[src/rtl/raster_pkg.sv]
// Shared constants and state encoding for the raster_scan point generator.
package raster_pkg;

    localparam int COORD_W = 11;
    localparam int PHASES  = 3;

    typedef enum logic [2:0] {
        ST_IDLE,
        ST_SETUP,
        ST_LOAD0,
        ST_LOAD1,
        ST_LOAD2,
        ST_SCAN,
        ST_DRAIN,
        ST_DONE
    } state_t;

endpackage

[src/rtl/minmax3.sv]
// Combinational unsigned minimum and maximum of three coordinates.
module minmax3
    import raster_pkg::*;
#(
    parameter int W = COORD_W
) (
    input  logic [W-1:0] a,
    input  logic [W-1:0] b,
    input  logic [W-1:0] c,
    output logic [W-1:0] lo,
    output logic [W-1:0] hi
);

    logic [W-1:0] ab_lo;
    logic [W-1:0] ab_hi;

    assign ab_lo = (a < b) ? a : b;
    assign ab_hi = (a < b) ? b : a;
    assign lo    = (c < ab_lo) ? c : ab_lo;
    assign hi    = (c > ab_hi) ? c : ab_hi;

endmodule

[src/rtl/raster_scan.sv]
// Triangle bounding-box point generator feeding the edge-sign stage.
// Optional screen clipping is enabled by defining RASTER_CLIP_EN.
module raster_scan
    import raster_pkg::*;
#(
    parameter int W        = COORD_W,
    parameter int SCREEN_W = 640,
    parameter int SCREEN_H = 480,
    parameter int DRAIN    = 4
) (
    input  logic         clk,
    input  logic         r,
    input  logic         start,
    input  logic [W-1:0] ax,
    input  logic [W-1:0] ay,
    input  logic [W-1:0] bx,
    input  logic [W-1:0] by,
    input  logic [W-1:0] cx,
    input  logic [W-1:0] cy,
    output logic [W-1:0] o1,
    output logic [W-1:0] o2,
    output logic         ore,
    output logic         orst,
    output logic         busy,
    output logic         done
);

    localparam int CW = (DRAIN > 1) ? $clog2(DRAIN) : 1;

    state_t        state;
    logic [W-1:0]  ax_r, ay_r, bx_r, by_r, cx_r, cy_r;
    logic [W-1:0]  xmin, xmax, ymin, ymax;
    logic [W-1:0]  px, py;
    logic [1:0]    phase;
    logic [CW-1:0] drain_cnt;

    logic [W-1:0]  xs_lo, xs_hi, ys_lo, ys_hi;
    logic [W-1:0]  xmax_c, ymax_c;
    logic          box_empty;

    minmax3 #(.W(W)) u_mm_x (.a(ax_r), .b(bx_r), .c(cx_r), .lo(xs_lo), .hi(xs_hi));
    minmax3 #(.W(W)) u_mm_y (.a(ay_r), .b(by_r), .c(cy_r), .lo(ys_lo), .hi(ys_hi));

`ifdef RASTER_CLIP_EN
    localparam logic [W-1:0] X_LAST = W'(SCREEN_W - 1);
    localparam logic [W-1:0] Y_LAST = W'(SCREEN_H - 1);

    assign xmax_c    = (xs_hi > X_LAST) ? X_LAST : xs_hi;
    assign ymax_c    = (ys_hi > Y_LAST) ? Y_LAST : ys_hi;
    assign box_empty = (xs_lo > X_LAST) || (ys_lo > Y_LAST);
`else
    assign xmax_c    = xs_hi;
    assign ymax_c    = ys_hi;
    assign box_empty = 1'b0;
`endif

    always_ff @(posedge clk) begin
        if (r) begin
            state     <= ST_IDLE;
            {ax_r, ay_r, bx_r, by_r, cx_r, cy_r} <= '0;
            {xmin, xmax, ymin, ymax} <= '0;
            px        <= '0;
            py        <= '0;
            phase     <= '0;
            drain_cnt <= '0;
            o1        <= '0;
            o2        <= '0;
            ore       <= 1'b0;
            orst      <= 1'b0;
            busy      <= 1'b0;
            done      <= 1'b0;
        end else begin
            // NOTE: strobes default low each cycle so only the states below raise them.
            ore  <= 1'b0;
            orst <= 1'b0;
            done <= 1'b0;
            case (state)
                ST_IDLE: begin
                    if (start) begin
                        ax_r  <= ax;
                        ay_r  <= ay;
                        bx_r  <= bx;
                        by_r  <= by;
                        cx_r  <= cx;
                        cy_r  <= cy;
                        busy  <= 1'b1;
                        orst  <= 1'b1;
                        state <= ST_SETUP;
                    end
                end
                ST_SETUP: begin
                    xmin <= xs_lo;
                    xmax <= xmax_c;
                    ymin <= ys_lo;
                    ymax <= ymax_c;
                    if (box_empty) begin
                        done  <= 1'b1;
                        state <= ST_DONE;
                    end else begin
                        o1    <= ax_r;
                        o2    <= ay_r;
                        state <= ST_LOAD0;
                    end
                end
                ST_LOAD0: begin
                    o1    <= bx_r;
                    o2    <= by_r;
                    state <= ST_LOAD1;
                end
                ST_LOAD1: begin
                    o1    <= cx_r;
                    o2    <= cy_r;
                    state <= ST_LOAD2;
                end
                ST_LOAD2: begin
                    px    <= xmin;
                    py    <= ymin;
                    o1    <= xmin;
                    o2    <= ymin;
                    phase <= '0;
                    ore   <= 1'b1;
                    state <= ST_SCAN;
                end
                ST_SCAN: begin
                    if (phase != 2'(PHASES - 1)) begin
                        phase <= phase + 2'd1;
                    end else begin
                        phase <= '0;
                        if (px == xmax && py == ymax) begin
                            drain_cnt <= '0;
                            state     <= ST_DRAIN;
                        end else begin
                            ore <= 1'b1;
                            if (px == xmax) begin
                                px <= xmin;
                                py <= py + 1'b1;
                                o1 <= xmin;
                                o2 <= py + 1'b1;
                            end else begin
                                px <= px + 1'b1;
                                o1 <= px + 1'b1;
                            end
                        end
                    end
                end
                ST_DRAIN: begin
                    if (drain_cnt == CW'(DRAIN - 1)) begin
                        done  <= 1'b1;
                        state <= ST_DONE;
                    end else begin
                        drain_cnt <= drain_cnt + 1'b1;
                    end
                end
                ST_DONE: begin
                    busy  <= 1'b0;
                    state <= ST_IDLE;
                end
                default: state <= ST_IDLE;
            endcase
        end
    end

endmodule

[config.mk]
export PLATFORM = ihp-sg13g2
export DESIGN_NAME = raster_scan
export DESIGN_NICKNAME = d
export VERILOG_FILES = /design/src/rtl/raster_pkg.sv /design/src/rtl/minmax3.sv /design/src/rtl/raster_scan.sv
export SDC_FILE = /design/constraint.sdc
export NUM_CORES = 1
export LEC_CHECK = 0
export ABC_AREA = 1
export BUFFER_PORTS_ARGS = -buffer_cell sg13g2_buf_2
export CAP_MARGIN = 25
export CORE_MARGIN = 35
export CORE_UTILIZATION = 50
export CTS_CLUSTER_DIAMETER = 40
export DETAILED_ROUTE_END_ITERATION = 12
export GPL_ROUTABILITY_DRIVEN = 0
export PLACE_DENSITY = 0.68
export RECOVER_POWER = 50
export SLEW_MARGIN = 20
export SYNTH_ARGS = -nofsm -noshare
export SYNTH_HDL_FRONTEND = slang
export SYNTH_SLANG_ARGS = --single-unit
[constraint.sdc]
create_clock -name clk -period 3.6 [get_ports clk]
set_clock_uncertainty 0.05 [all_clocks]
set_input_delay 0.18 -clock clk [delete_from_list [all_inputs] [get_ports clk]]
set_output_delay 0.18 -clock clk [all_outputs]
set_load 0.05 [all_outputs]
After elaboration in Yosys (flattened, before gate mapping)

Cells that the tools add are included.

Register bits: 165
Bits of input ports: 69
Output and inout bits: 26

$add $sub $neg: 4
Magnitude comparators: 6
Equality and inequality tests: 18
Muxes and demuxes: 36
Bitwise logic cells: 2
Reduce and logical (&&, ||, !) cells: 16

Operators by type and width:

| cell                                          | count |
|---|---|
| 2-to-1 mux 11 bit                             | 14 |
| one-hot mux 11 bit (5 select lines)           | 2 |
| < comparator 11 bit                           | 4 |
| one-hot mux 11 bit (2 select lines)           | 2 |
| one-hot mux 3 bit (8 select lines)            | 1 |
| adder 11 x 1 -> 11 bit, second input constant | 2 |
| == test 11 bit                                | 2 |
| greater-than comparator 11 bit                | 2 |
| inequality test 2 bit, second input constant  | 8 |
| AND reduction 4 bit                           | 4 |
| == test 3 bit, second input constant          | 4 |
| 2-to-1 mux 3 bit                              | 4 |
| 2-to-1 mux 2 bit                              | 4 |
| one-hot mux 2 bit (2 select lines)            | 2 |
| == test 3 x 2 -> 1 bit, second input constant | 2 |
| AND reduction 3 bit                           | 2 |
| nonzero test 2 bit                            | 3 |
| 2-to-1 mux 1 bit                              | 5 |
| nonzero test 5 bit                            | 1 |
| adder 2 x 1 -> 2 bit, second input constant   | 2 |
| one-hot mux 1 bit (2 select lines)            | 2 |
| AND reduction 2 bit                           | 2 |
| OR reduction 2 bit                            | 2 |
| == test 3 x 1 -> 1 bit, second input constant | 1 |
| other kinds (4)                               | 5 |

Logic depth before layout (Yosys ltp)

Gate-level depths: netlist of the first run.

Depth after elaboration: 5
Depth in mapped cells: 32
Mapped depth without buffers: 30

By module

From an unflattened synthesis of the first run, not the netlist that was laid out.

Cells, all modules: 1562
Area total of the unflattened synthesis: 19689.5 µm²

Modules (own cells, without submodules):

| module      | instances | cells an instance | area each (µm²) | sequential area each (µm²) |
|---|---|---|---|---|
| raster_scan | 1         | 1054              | 15579.0         | 8083.2 |
| minmax3     | 2         | 254               | 2055.3          | 0.0 |

Least setup slack after synthesis of the first run

No wires, ideal clock.

Path kind: register -> register
Start: register ax_r[1]
End: register xmax[1]
Library setup time: 0.126 ns
Arrival time: 1.843 ns
Required time: 3.424 ns
Setup slack: 1.581 ns
Stages on the path, launching flop included: 29
Buffers on the path: 3
Cell sequence: dfrbpq_1 > inv_4 > nand2_1 > o21ai_1 > nand2_1 > nand2_2 > nand2_1 > nand2_2 > nand2_2 > nand2_2 > nand2_1 > nand2_2 > nand2_2 > nand2_2 > buf_8 > buf_8 > o21ai_1 > xnor2_1 > nand3_1 > nor2_2 > nand2_1 > nand2_1 > nand2_1 > nand2_2 > nand2_2 > buf_8 > nand2b_1 > nand3_1 > a21oi_1

Cells in the longest elaborated chain, start to end: 4

RTL lines:

| item                           | RTL line          | source |
|---|---|---|
| start: declaration             | raster_scan.sv:31 | `logic [W-1:0] ax_r, ay_r, bx_r, by_r, cx_r, cy_r;` |
| start signal: assignment       | raster_scan.sv:60 | `{ax_r, ay_r, bx_r, by_r, cx_r, cy_r} <= '0;` |
| start signal: assignment       | raster_scan.sv:80 | `ax_r <= ax;` |
| < comparator 11 bit            | minmax3.sv:18     | `assign ab_hi = (a < b) ? b : a;` |
| 2-to-1 mux 11 bit *            | minmax3.sv:18     |  |
| greater-than comparator 11 bit | minmax3.sv:20     | `assign hi = (c > ab_hi) ? c : ab_hi;` |
| 2-to-1 mux 11 bit *            | minmax3.sv:20     |  |
| end signal: assignment         | raster_scan.sv:93 | `xmax <= xmax_c;` |
| end: declaration               | raster_scan.sv:32 | `logic [W-1:0] xmin, xmax, ymin, ymax;` |

Mark *: on every way between the ends. The rest lies on a longest branch, timed or not.
A chain may end at the register's enable or synchronous reset.

Final worst setup path of the first run

Start: register ay_r[3]
End: register ymax[4]

Cells in the longest elaborated chain, start to end: 4

RTL lines:

| item                           | RTL line          | source |
|---|---|---|
| start: declaration             | raster_scan.sv:31 |  |
| start signal: assignment       | raster_scan.sv:81 | `ay_r <= ay;` |
| < comparator 11 bit            | minmax3.sv:18     |  |
| 2-to-1 mux 11 bit *            | minmax3.sv:18     |  |
| greater-than comparator 11 bit | minmax3.sv:20     |  |
| 2-to-1 mux 11 bit *            | minmax3.sv:20     |  |
| end signal: assignment         | raster_scan.sv:95 | `ymax <= ymax_c;` |
| end: declaration               | raster_scan.sv:32 |  |

Marks and branches as above.

==> flow_summary.ini, run 1 <==
[outcome]
run_status = finished with violations
failed_checks = max-fanout violations

[route]
dr.pass1.iters = 5
drt-vias-per-instance = 5.79
dr.first_iter.drc_count = 596
drt_wirelength_um = 45700
metal4_wirelength_um = 1480
metal3_wirelength_um = 23300
drtAntennaViolNets = 0
routedLengthmetal2_um = 20800
drc_errors = 0
post_drt_wl_per_cell_um = 25.9
dr_total_vias = 10200
highest_metal_layer_used_by_the_detailed_router = Metal5

[clock_network]
clk_path_buf_depth = 3
h-tree-depth = 5
number_of_gates_resized_after_cts = 0
cts.reportedPaths.clkPinSlew_ns = 0.03
tritoncts_clock_tree = built
numCtsBuffers = 49
cts.sink_count = 165
worst_skew_pair.late_latency_ns = 0.38
clk_root_buffer_cell = buf_8

[yosys]
syn_avg_cell_area_sq_um = 13.5
synth_top_cells_by_count = nand2_1 (234), a21oi_1 (206), o21ai_1 (174)
postSynthCellCount = 1375
yosysSeqAreaShare_pct = 43.4
post_synthesis_sequential_element_count = 165
synthTopCellsByArea = dfrbpq_1 (43%), a21oi_1 (10%), nand2_1 (9.1%), o21ai_1 (8.5%), nand3_1 (5.0%)
synth_cell_type_count = 33
synth-warning-count = 1
synth_largest_area_cell = dfrbpq_1
post_synth_instance_area_sq_um = 18600
synthFlopType = dfrbpq_1
yosys.cell_count.top_type = nand2_1
synth.top_cell.area_share_pct = 43.4

[grt]
globalRoute.totalOverflow = 0
grt_first_pass_wirelength_um = 69800
global_route.usage.total_pct = 8.64
first_global_vias = 10400
antenna_found_initial = 0
grt_max_degree = 17

[floorplanning]
floorplan.initialDensity_pct = 51.1
placementRows = 50
die_height_um = 263
tap-cell-count = 0
design.core.area_sq_um = 36500
num_io_pins = 95
dieArea_sq_um = 69200
dieWidth_um = 263

[sta]
fmax_mhz = 360
period_minus_slack_ns = 2.78
fanout_violations = 1
finalHoldViolCount = 0
post-route-period-util_pct = 77.2
transition_at_the_pin_with_the_smallest_max_transition_slack_ns = 0.486
final.hold.worst_slack_ns = 0.00869
slew_violations = 0
setup_viol_count_final = 0
timing.max_slew.rel_slack_pct = 80.6
unrepaired_setup_endpoints_after_global_routing = false
totalNegativeSetupSlack_ns = 0

[power]
total_leakage_power_nw = 964
peakVddDrop_v = 0.00469
finalPower_mw = 6.52
p_per_cell_area_nw_per_um2 = 284

[setup_path]
criticalPathCategory = register to register
critPathTopFamily = simple AND/OR/NAND/NOR gates
critPathMostFrequentCell = nand2_2
crit_buf_inv = 4
timing.critical_path.to_type = register
worst_r2r_path_depth = 26
worst_ep_required_time_ns = 3.80
cp-start-kind = register
cp_slowest_stage_delay_ns = 0.31
worst-endpoint-arrival_ns = 2.98
path_depth = 26
critical_path.slowest_cell = nand4_1
r2r_setup_slack_ns = 0.82
crit_path_max_fanout = 8

[placement]
port-buffer-count = 94
dp_hpwl_um = 36500

[min_path]
type_of_the_worst_min_delay_path = input port to register
worst_hold_path.num_cells = 3

[finish]
share_of_final_layout_standard_cells_stronger_than_drive_strength_1_pct = 9.23
area_growth_syn_to_layout_pct = 23.4
finish.utilization_pct = 63.0
count_of_inserted_antenna_diode_cells = 0
layout.nets = 1832
fillCellCount = 1972

[run]
cap_violations = 0
[registers in the layout, indices dropped and copies added, names as in the netlist, 2 cells and up]
name	cells
phase	2
bx_r	11
by_r	11
xmin	11
drain_cnt	2
ax_r	11
cx_r	11
ymin	11
ay_r	11
px	11
o2	11
py	11
state	3
xmax	11
o1	11
ymax	11
cy_r	11
[final timing paths]
kind	end	start
setup / recovery	ymax[4]$_SDFFE_PP0P_	ay_r[3]$_SDFFE_PP0P_
hold / removal	cx_r[7]$_SDFFE_PP0P_	cx[7]
setup reg to reg	ymax[4]$_SDFFE_PP0P_	ay_r[3]$_SDFFE_PP0P_
hold reg to reg	o1[4]$_SDFFE_PP0P_	o1[4]$_SDFFE_PP0P_
[power by group]
group	switching, mW	internal (mW)
Clock	0.626	1.32
Sequential	0.148	2.79
Combinational	1.10	0.541
Total	1.87	4.65
[cell usage in the layout (no fill, tap or decap), types with 2 or more instances in the layout]
cell / synthesis / layout
nor2_1: 90 / 90
a21oi_1: 206 / 206
buf_8: 8 / 33
inv_4: 4 / 4
nor2_2: 6 / 6
inv_2: 10 / 8
nor4_1: 12 / 12
xnor2_1: 15 / 15
nor3_2: 2 / 2
tiehi: 1 / 165
nand2b_1: 10 / 10
o21ai_1: 174 / 174
nand3_1: 103 / 103
nor2b_1: 5 / 5
dlygate4sd3_1: 0 / 62
and2_1: 6 / 6
xor2_1: 14 / 14
inv_1: 117 / 124
nand2_1: 234 / 234
buf_16: 2 / 16
a22oi_1: 42 / 42
dfrbpq_1: 165 / 165
buf_1: 57 / 130
nor3_1: 23 / 23
nand2_2: 26 / 26
nand4_1: 3 / 3
a221oi_1: 17 / 17
buf_2: 7 / 67
[worst register-to-register path, stage delays in order, from the launching register on]
cell      delay (ns)
dfrbpq_1        0.22
inv_1           0.08
a22oi_1         0.10
nand2_2         0.07
nand2_2         0.03
nand2_2         0.05
nand2_2         0.03
nand2_2         0.05
nand2_2         0.04
nand2_2         0.05
nand2_2         0.03
nand2_2         0.09
nand2_2         0.10
buf_1           0.17
buf_1           0.19
nand2_1         0.08
o21ai_1         0.11
nor2_2          0.08
nor2_2          0.06
nand3_1         0.12
nor2_2          0.09
nand4_1         0.31
nand2_2         0.15
buf_1           0.14
nand2_1         0.06
nand3_1         0.05
a21oi_1         0.07
[what timing repair did]
| item | in CTS | in global routing |
|---|---|---|
| endpoints found under the hold margin | 64 | 0 |
| hold buffers | 62 | 0 |
| setup buffers | 0 | 0 |
[layout make-up]
type | instances | area [sq um] | area share (%)
clock buffer | 49 | 1500 | 6.55
clock inverter | 5 | 27.2 | 0.118
inverter | 131 | 749 | 3.26
multi-input combinational | 992 | 8860 | 38.5
sequential | 165 | 8080 | 35.2
tie | 165 | 1200 | 5.21
timing repair buffer | 259 | 2560 | 11.2
[layer usage]
layer / global-route usage, % / up-vias
Metal3: 16.2 / 276
Metal5: 0 / -
Metal1: - / 5413
Metal2: 18.4 / 4533
Metal4: 0.148 / 11
[cell families after synthesis]
| family | synth area share, % |
|---|---|
| AOI/OAI and AO/OA | 22.4 |
| xor gates and xnor gates | 2.26 |
| buffers and inverters | 9.04 |
| DFF | 43.4 |
| other | 0.0390 |
| and+or+nand+nor | 22.9 |
[per-stage QoR]
step	worst slack, ns	cell area [sq um]	cells
global placement	0.962	20500	1650
global route	0.533	23000	1766
finish	0.821	23000	1766
floorplan	1.58	19800	1539
CTS	0.864	23000	1766
detailed placement	0.891	20500	1650
Note: power is estimated with default switching activity, not from simulation.
==> run 2: changes to the inputs <==
--- a/config.mk
+++ b/config.mk
@@ -5,7 +5,7 @@
 export SDC_FILE = /design/constraint.sdc
 export NUM_CORES = 1
 export LEC_CHECK = 0
-export ABC_AREA = 1
+export ABC_AREA = 0
 export BUFFER_PORTS_ARGS = -buffer_cell sg13g2_buf_2
 export CAP_MARGIN = 25
 export CORE_MARGIN = 35
@@ -13,7 +13,7 @@
 export CTS_CLUSTER_DIAMETER = 40
 export DETAILED_ROUTE_END_ITERATION = 12
 export GPL_ROUTABILITY_DRIVEN = 0
-export PLACE_DENSITY = 0.68
+export PLACE_DENSITY = 0.67
 export RECOVER_POWER = 50
 export SLEW_MARGIN = 20
 export SYNTH_ARGS = -nofsm -noshare
==> constraint.sdc (replaced) <==
create_clock -name clk -period 2.6 [get_ports clk]
set_clock_uncertainty 0.05 [all_clocks]
set_input_delay 0.13 -clock clk [delete_from_list [all_inputs] [get_ports clk]]
set_output_delay 0.13 -clock clk [all_outputs]
set_load 0.05 [all_outputs]
==> run 2 against run 1 <==
  * The run still ends with max-fanout violations unresolved
  * Synthesized area increased by 12%
  * Synthesized cell count increased by 13%
  * Critical endpoint is now ymin[3]$_SDFFE_PP0P_
  * First-iteration DRC count increased by 43%
  * Sequential share of layout area decreased by 3.2 points
  * Critical path depth decreased by 11
==> flow_summary.ini, run 2 <==
[finish]
layout.cells.most_common_list = nand2_1 (208), buf_1 (189), tiehi (165)
share_of_final_layout_standard_cells_stronger_than_drive_strength_1_pct = 7.39
layout.nets = 2000
count_of_inserted_antenna_diode_cells = 0
area_growth_syn_to_layout_pct = 20.8
final_common_cell = nand2_1
finish.utilization_pct = 61.8
finalInstanceArea_sq_um = 25300
fin_cells = 1934
fillCellCount = 2223

[yosys]
synth_largest_area_cell = dfrbpq_1
synth_cell_type_count = 34
synth-warning-count = 1
yosys.cell_count.top_type = nand2_1
synth.top_cell.area_share_pct = 38.6
syn_avg_cell_area_sq_um = 13.4
synthTopCellsByArea = dfrbpq_1 (39%), nand2_1 (7.2%), nand3_1 (6.7%), a21oi_1 (6.0%), o21ai_1 (5.0%)
post_synth_instance_area_sq_um = 21000
synthFlopType = dfrbpq_1
synth_top_cells_by_count = nand2_1 (208), dfrbpq_1 (165), nand3_1 (154)
post_synthesis_sequential_element_count = 165
postSynthCellCount = 1559
yosysSeqAreaShare_pct = 38.6

[grt]
grt_max_degree = 17
gr-max-usage-layer = Metal2
use_metal2_pct = 18.8
global_route.usage.total_pct = 8.37
antenna_found_initial = 0
globalRoute.totalOverflow = 0
grt_use_metal3_pct = 15.0
first_global_vias = 11800
grt_first_pass_wirelength_um = 75900
groute.layer.metal4.usage_pct = 0.0279

[floorplanning]
design.core.area_sq_um = 41000
dieArea_sq_um = 75500
die_height_um = 275
num_io_pins = 95
floorplan.initialDensity_pct = 51.2
dieWidth_um = 275
placementRows = 53
tap-cell-count = 0

[setup_path]
cp_slowest_stage_delay_ns = 0.22
reg2reg_from = by_r[0]$_SDFFE_PP0P_
worst_ep_required_time_ns = 2.79
path_depth = 15
criticalPathCategory = register to register
r2r_setup_slack_ns = 0.15
critical_path.slowest_cell = dfrbpq_1
crit_buf_inv = 3
timing.critical_path.cells = nor2b_1 > a21oi_1 > o21ai_1 > a22oi_1 > o21ai_1 > buf_2 > buf_1 > a21o_1 > nand4_1 > nor4_1 > a221oi_1 > o21ai_1 > buf_1 > nand4_1 > nand3_1
worst-endpoint-arrival_ns = 2.64
regToRegEndpoint = ymin[3]$_SDFFE_PP0P_
worst_r2r_path_depth = 15
critPathTopFamily = compound AO/OA/AOI/OAI gates
cp-start-kind = register
crit_path_max_fanout = 8
timing.critical_path.to_type = register
critPathMostFrequentCell = o21ai_1

[min_path]
worst_hold_path.num_cells = 3
holdPathEnd = o2[1]$_SDFFE_PP0P_
holdCritStartpoint = r
type_of_the_worst_min_delay_path = input port to register

[sta]
transition_at_the_pin_with_the_smallest_max_transition_slack_ns = 0.602
unrepaired_setup_endpoints_after_global_routing = true
slew_violations = 0
fanout_violations = 1
timing.max_slew.rel_slack_pct = 76.0
fmax_mhz = 408
setup_ws_ns = 0.150
totalNegativeSetupSlack_ns = 0
final.hold.worst_slack_ns = 0.0718
setup_viol_count_final = 0
post-route-period-util_pct = 94.2
finalHoldViolCount = 0
period_minus_slack_ns = 2.45

[clock_network]
cts.sink_count = 165
clk_path_buf_depth = 3
worst_skew_pair.late_latency_ns = 0.37
clk_root_buffer_cell = buf_8
tritoncts_clock_tree = built
cts.reportedPaths.clkPinSlew_ns = 0.03
numCtsBuffers = 49
h-tree-depth = 5

[power]
finalPower_mw = 8.27
total_leakage_power_nw = 1110
p_per_cell_area_nw_per_um2 = 327
peakVddDrop_v = 0.00623

[outcome]
run_status = finished with violations
failed_checks = max-fanout violations

[placement]
place_ws_ns = 0.0407
dp_hpwl_um = 38600
place_area_sq_um = 22700
port-buffer-count = 94
dp_cells = 1805

[route]
drt-vias-per-instance = 6.02
drtAntennaViolNets = 0
drt_wirelength_um = 49200
post_drt_wl_per_cell_um = 25.5
dr.first_iter.drc_count = 852
drc_errors = 0
dr_total_vias = 11600
dr.pass1.iters = 4

[run]
cap_violations = 0
## run 2: changes by cell type after synthesis, moves of 28 or more
cell,delta
buf_1,+74
a21oi_1,-67
inv_1,-60
o21ai_1,-59
nand3_1,+51
a21o_1,+33
a22oi_1,+31
nor3_1,+31
nor2b_1,+29
nor2_1,+28
## run 2: how the worst max path moves through the flow
stage                          from              endpoint  slack [ns]
3_5_place_dp   by_r[8]$_SDFFE_PP0P_  ymax[5]$_SDFFE_PP0P_        0.04
5_1_grt        by_r[0]$_SDFFE_PP0P_  ymin[2]$_SDFFE_PP0P_       -0.05
3_3_place_gp   by_r[0]$_SDFFE_PP0P_  ymax[8]$_SDFFE_PP0P_        0.11
2_1_floorplan  by_r[8]$_SDFFE_PP0P_  ymax[7]$_SDFFE_PP0P_        0.50
6_report       by_r[0]$_SDFFE_PP0P_  ymin[3]$_SDFFE_PP0P_        0.15
4_1_cts        by_r[8]$_SDFFE_PP0P_  ymax[5]$_SDFFE_PP0P_        0.03
## run 2: per-layer routing
layer	wire [um]	part of all wire [%]	vias to the layer above
Metal5	63	0.13	-
Metal1	-	-	6066
Metal2	23000	47	5220
Metal3	24200	49	342
Metal4	1880	3.8	6
## run 2: logic make-up after synthesis
kind of cell              after synthesis  synth area share, %
DFF                                   165                 38.6
and+or+nand+nor                       698                 28.4
xor gates and xnor gates               54                 3.74
muxes                                  23                 1.99
other                                   1               0.0346
buffers and inverters                 237                 9.00
AOI/OAI and AO/OA                     381                 18.2
## run 2: cell type report
| cell class | instances | area [sq um] | area share, % |
|---|---|---|---|
| Multi-Input combinational cell | 1156 | 11000 | 43.4 |
| Sequential cell | 165 | 8090 | 32.0 |
| Timing Repair Buffer | 336 | 3190 | 12.6 |
| Clock buffer | 49 | 1500 | 5.94 |
| Tie cell | 165 | 1200 | 4.73 |
| Inverter | 58 | 318 | 1.25 |
| Clock inverter | 5 | 27.2 | 0.108 |
## run 2: what timing repair did
item | in CTS | in global routing
hold buffers | 66 | 0
setup buffers | 0 | 9
resized for setup | 0 | 6
endpoints found under the setup margin | 0 | 29
endpoints found under the hold margin | 66 | 0
## run 2: worst min-delay path, stage by stage
cell and delay [ns]:
buf_2 0.08, buf_1 0.17, nor2_1 0.07
## run 2: power by group
part           switching [mW]  total [mW]  internal (mW)
clock                   0.873        2.70           1.83
sequential              0.118        3.79           3.67
combinational            1.09        1.77          0.686
==> run 3: changes to the inputs <==
--- a/config.mk
+++ b/config.mk
@@ -15,6 +15,8 @@
 export GPL_ROUTABILITY_DRIVEN = 0
 export PLACE_DENSITY = 0.67
 export RECOVER_POWER = 50
+export REMOVE_ABC_BUFFERS = 1
+export SETUP_SLACK_MARGIN = 0.3
 export SLEW_MARGIN = 20
 export SYNTH_ARGS = -nofsm -noshare
 export SYNTH_HDL_FRONTEND = slang
==> run 3 against run 2 <==
  * The run still ends with max-fanout violations unresolved
  * Clock-buffer cell count unchanged
  * Power up 4.4%
  * Fmax up 1.3%
  * Combinational power up 21%
  * Cell count rose by 3.5%
  * Clock power barely moved
  * First-iteration DRC count decreased by 24%
  * Core utilization rose by 2.4 points
==> flow_summary.ini, run 3 (same netlist as run 2, synthesis figures left out) <==
[outcome]
run_status = finished with violations
failed_checks = max-fanout violations

[floorplanning]
tap-cell-count = 0
dieArea_sq_um = 75500
design.core.area_sq_um = 41000
placementRows = 53
dieWidth_um = 275
num_io_pins = 95
die_height_um = 275
floorplan.initialDensity_pct = 51.2

[grt]
grt_max_degree = 17
first_global_vias = 11900
antenna_found_initial = 0
globalRoute.totalOverflow = 0
grt_first_pass_wirelength_um = 76900
global_route.usage.total_pct = 8.43

[finish]
layout.cells.most_common_list = buf_1 (229), nand2_1 (208), tiehi (165)
fin_cells = 2001
finalInstanceArea_sq_um = 26300
final_common_cell = buf_1
layout.nets = 2067
count_of_inserted_antenna_diode_cells = 0
share_of_final_layout_standard_cells_stronger_than_drive_strength_1_pct = 10.7
area_growth_syn_to_layout_pct = 25.5

[power]
net_switching_power_mw = 2.16
p_per_cell_area_nw_per_um2 = 328
internal-power_mw = 6.47
seq_power_share_pct = 43.9
peakVddDrop_v = 0.0109
power.share.clock_pct = 31.2
switching_share_pct = 25.1
total_leakage_power_nw = 1060
power.share.combinational_pct = 24.9
finalPower_mw = 8.64

[clock_network]
clk_root_buffer_cell = buf_8
cts.reportedPaths.clkPinSlew_ns = 0.03
numCtsBuffers = 49
worst_skew_pair.late_latency_ns = 0.37
h-tree-depth = 5
tritoncts_clock_tree = built
cts.sink_count = 165
clk_path_buf_depth = 3

[route]
dr.first_iter.drc_count = 645
drt-vias-per-instance = 6.01
drc_errors = 0
post_drt_wl_per_cell_um = 25.3
drt_wirelength_um = 50700
drtAntennaViolNets = 0
dr_total_vias = 12000
dr.pass1.iters = 5

[sta]
finalHoldViolCount = 0
unrepaired_setup_endpoints_after_global_routing = true
totalNegativeSetupSlack_ns = 0
period_minus_slack_ns = 2.42
setup_viol_count_final = 0
transition_at_the_pin_with_the_smallest_max_transition_slack_ns = 0.586
post-route-period-util_pct = 93.1
slew_violations = 0
timing.max_slew.rel_slack_pct = 76.6
fmax_mhz = 413
fanout_violations = 1
setup_ws_ns = 0.180

[min_path]
worst_hold_path.num_cells = 2
holdPathEnd = o1[8]$_SDFFE_PP0P_
type_of_the_worst_min_delay_path = register to register
holdCritStartpoint = o1[8]$_SDFFE_PP0P_

[setup_path]
timing.critical_path.cells = nand2b_2 > nor4_2 > a221oi_1 > o21ai_1 > a21oi_2 > buf_8 > o21ai_1 > buf_1 > nand3_1 > a21o_1 > a221oi_1 > a21o_1 > buf_1 > o21ai_1 > nand3_1
crit_buf_inv = 3
r2r_setup_slack_ns = 0.18
critical_path.slowest_cell = a221oi_1
critPathMostFrequentCell = o21ai_1
regToRegEndpoint = xmin[6]$_SDFFE_PP0P_
worst_r2r_path_depth = 15
reg2reg_from = ax_r[2]$_SDFFE_PP0P_
critPathTopFamily = compound AO/OA/AOI/OAI gates
criticalPathCategory = register to register
timing.critical_path.to_type = register
cp-start-kind = register
worst_ep_required_time_ns = 2.80
worst-endpoint-arrival_ns = 2.62
crit_path_max_fanout = 7
cp_slowest_stage_delay_ns = 0.27

[placement]
place_area_sq_um = 22700
place_ws_ns = 0.113
dp_cells = 1810
dp_hpwl_um = 39000
port-buffer-count = 94

[run]
cap_violations = 0
run 3: worst register-to-register path: stages, from the launching register on:
cell	delay, ns
dfrbpq_2	0.19
nand2b_2	0.12
nor4_2	0.14
a221oi_1	0.08
o21ai_1	0.17
a21oi_2	0.17
buf_8	0.12
o21ai_1	0.23
buf_1	0.13
nand3_1	0.07
a21o_1	0.13
a221oi_1	0.27
a21o_1	0.19
buf_1	0.09
o21ai_1	0.08
nand3_1	0.06
run 3: layer usage:
layer | track usage [%] | share of wire, % | wire length [um] | vias to the layer above
Metal4 | 0.0949 | 4.2 | 2130 | 4
Metal1 | - | - | - | 6196
Metal2 | 18.5 | 46 | 23400 | 5414
Metal5 | 0 | 0.030 | 15 | -
Metal3 | 15.4 | 50 | 25200 | 405
run 3: worst max-delay path by stage:
stage	start	to	slack [ns]	cells after the start
after floorplan	by_r[0]$_SDFFE_PP0P_	ymax[0]$_SDFFE_PP0P_	-0.83	12
after global placement	by_r[0]$_SDFFE_PP0P_	ymin[6]$_SDFFE_PP0P_	0.17	16
after detailed placement	by_r[0]$_SDFFE_PP0P_	ymax[4]$_SDFFE_PP0P_	0.11	15
after CTS	by_r[0]$_SDFFE_PP0P_	ymax[4]$_SDFFE_PP0P_	0.29	16
after global routing	bx_r[4]$_SDFFE_PP0P_	xmin[2]$_SDFFE_PP0P_	0.08	15
final	ax_r[2]$_SDFFE_PP0P_	xmin[6]$_SDFFE_PP0P_	0.18	15
run 3: layout make-up:
type	count	area, sq um
fillers	2198	14700
tie cells	165	1200
inverters	58	319
flip-flops and latches	165	8120
clock inverters	5	27.2
repair buffers	403	4010
clock buffers	49	1500
multi-input cells	1156	11100
run 3: metrics by stage:
| stage | hold slack, ns | util (%) |
|---|---|---|
| after floorplan | 0.133 | - |
| after global placement | 0.235 | 55.5 |
| after detailed placement | 0.239 | 55.5 |
| after CTS | 0.223 | 62.3 |
| after global routing | 0.226 | 64.2 |
| final | 0.241 | 64.2 |
run 3: power by group through the flow:
stage / sequential, mW / combinational [mW] / clock (mW)
floorplan: 3.88 / 1.02 / 0
global placement: 3.81 / 1.66 / 0
detailed placement: 3.82 / 1.68 / 0
CTS: 3.79 / 1.80 / 2.72
global route: 3.81 / 2.33 / 2.83
finish: 3.79 / 2.15 / 2.69
run 3: what timing repair did:
action | CTS | global route
gates resized for setup | 29 | 75
pin swaps | 7 | 65
setup buffers | 11 | 58
endpoints found under the hold margin | 68 | 0
hold buffers | 68 | 0
endpoints found under the setup margin | 37 | 45
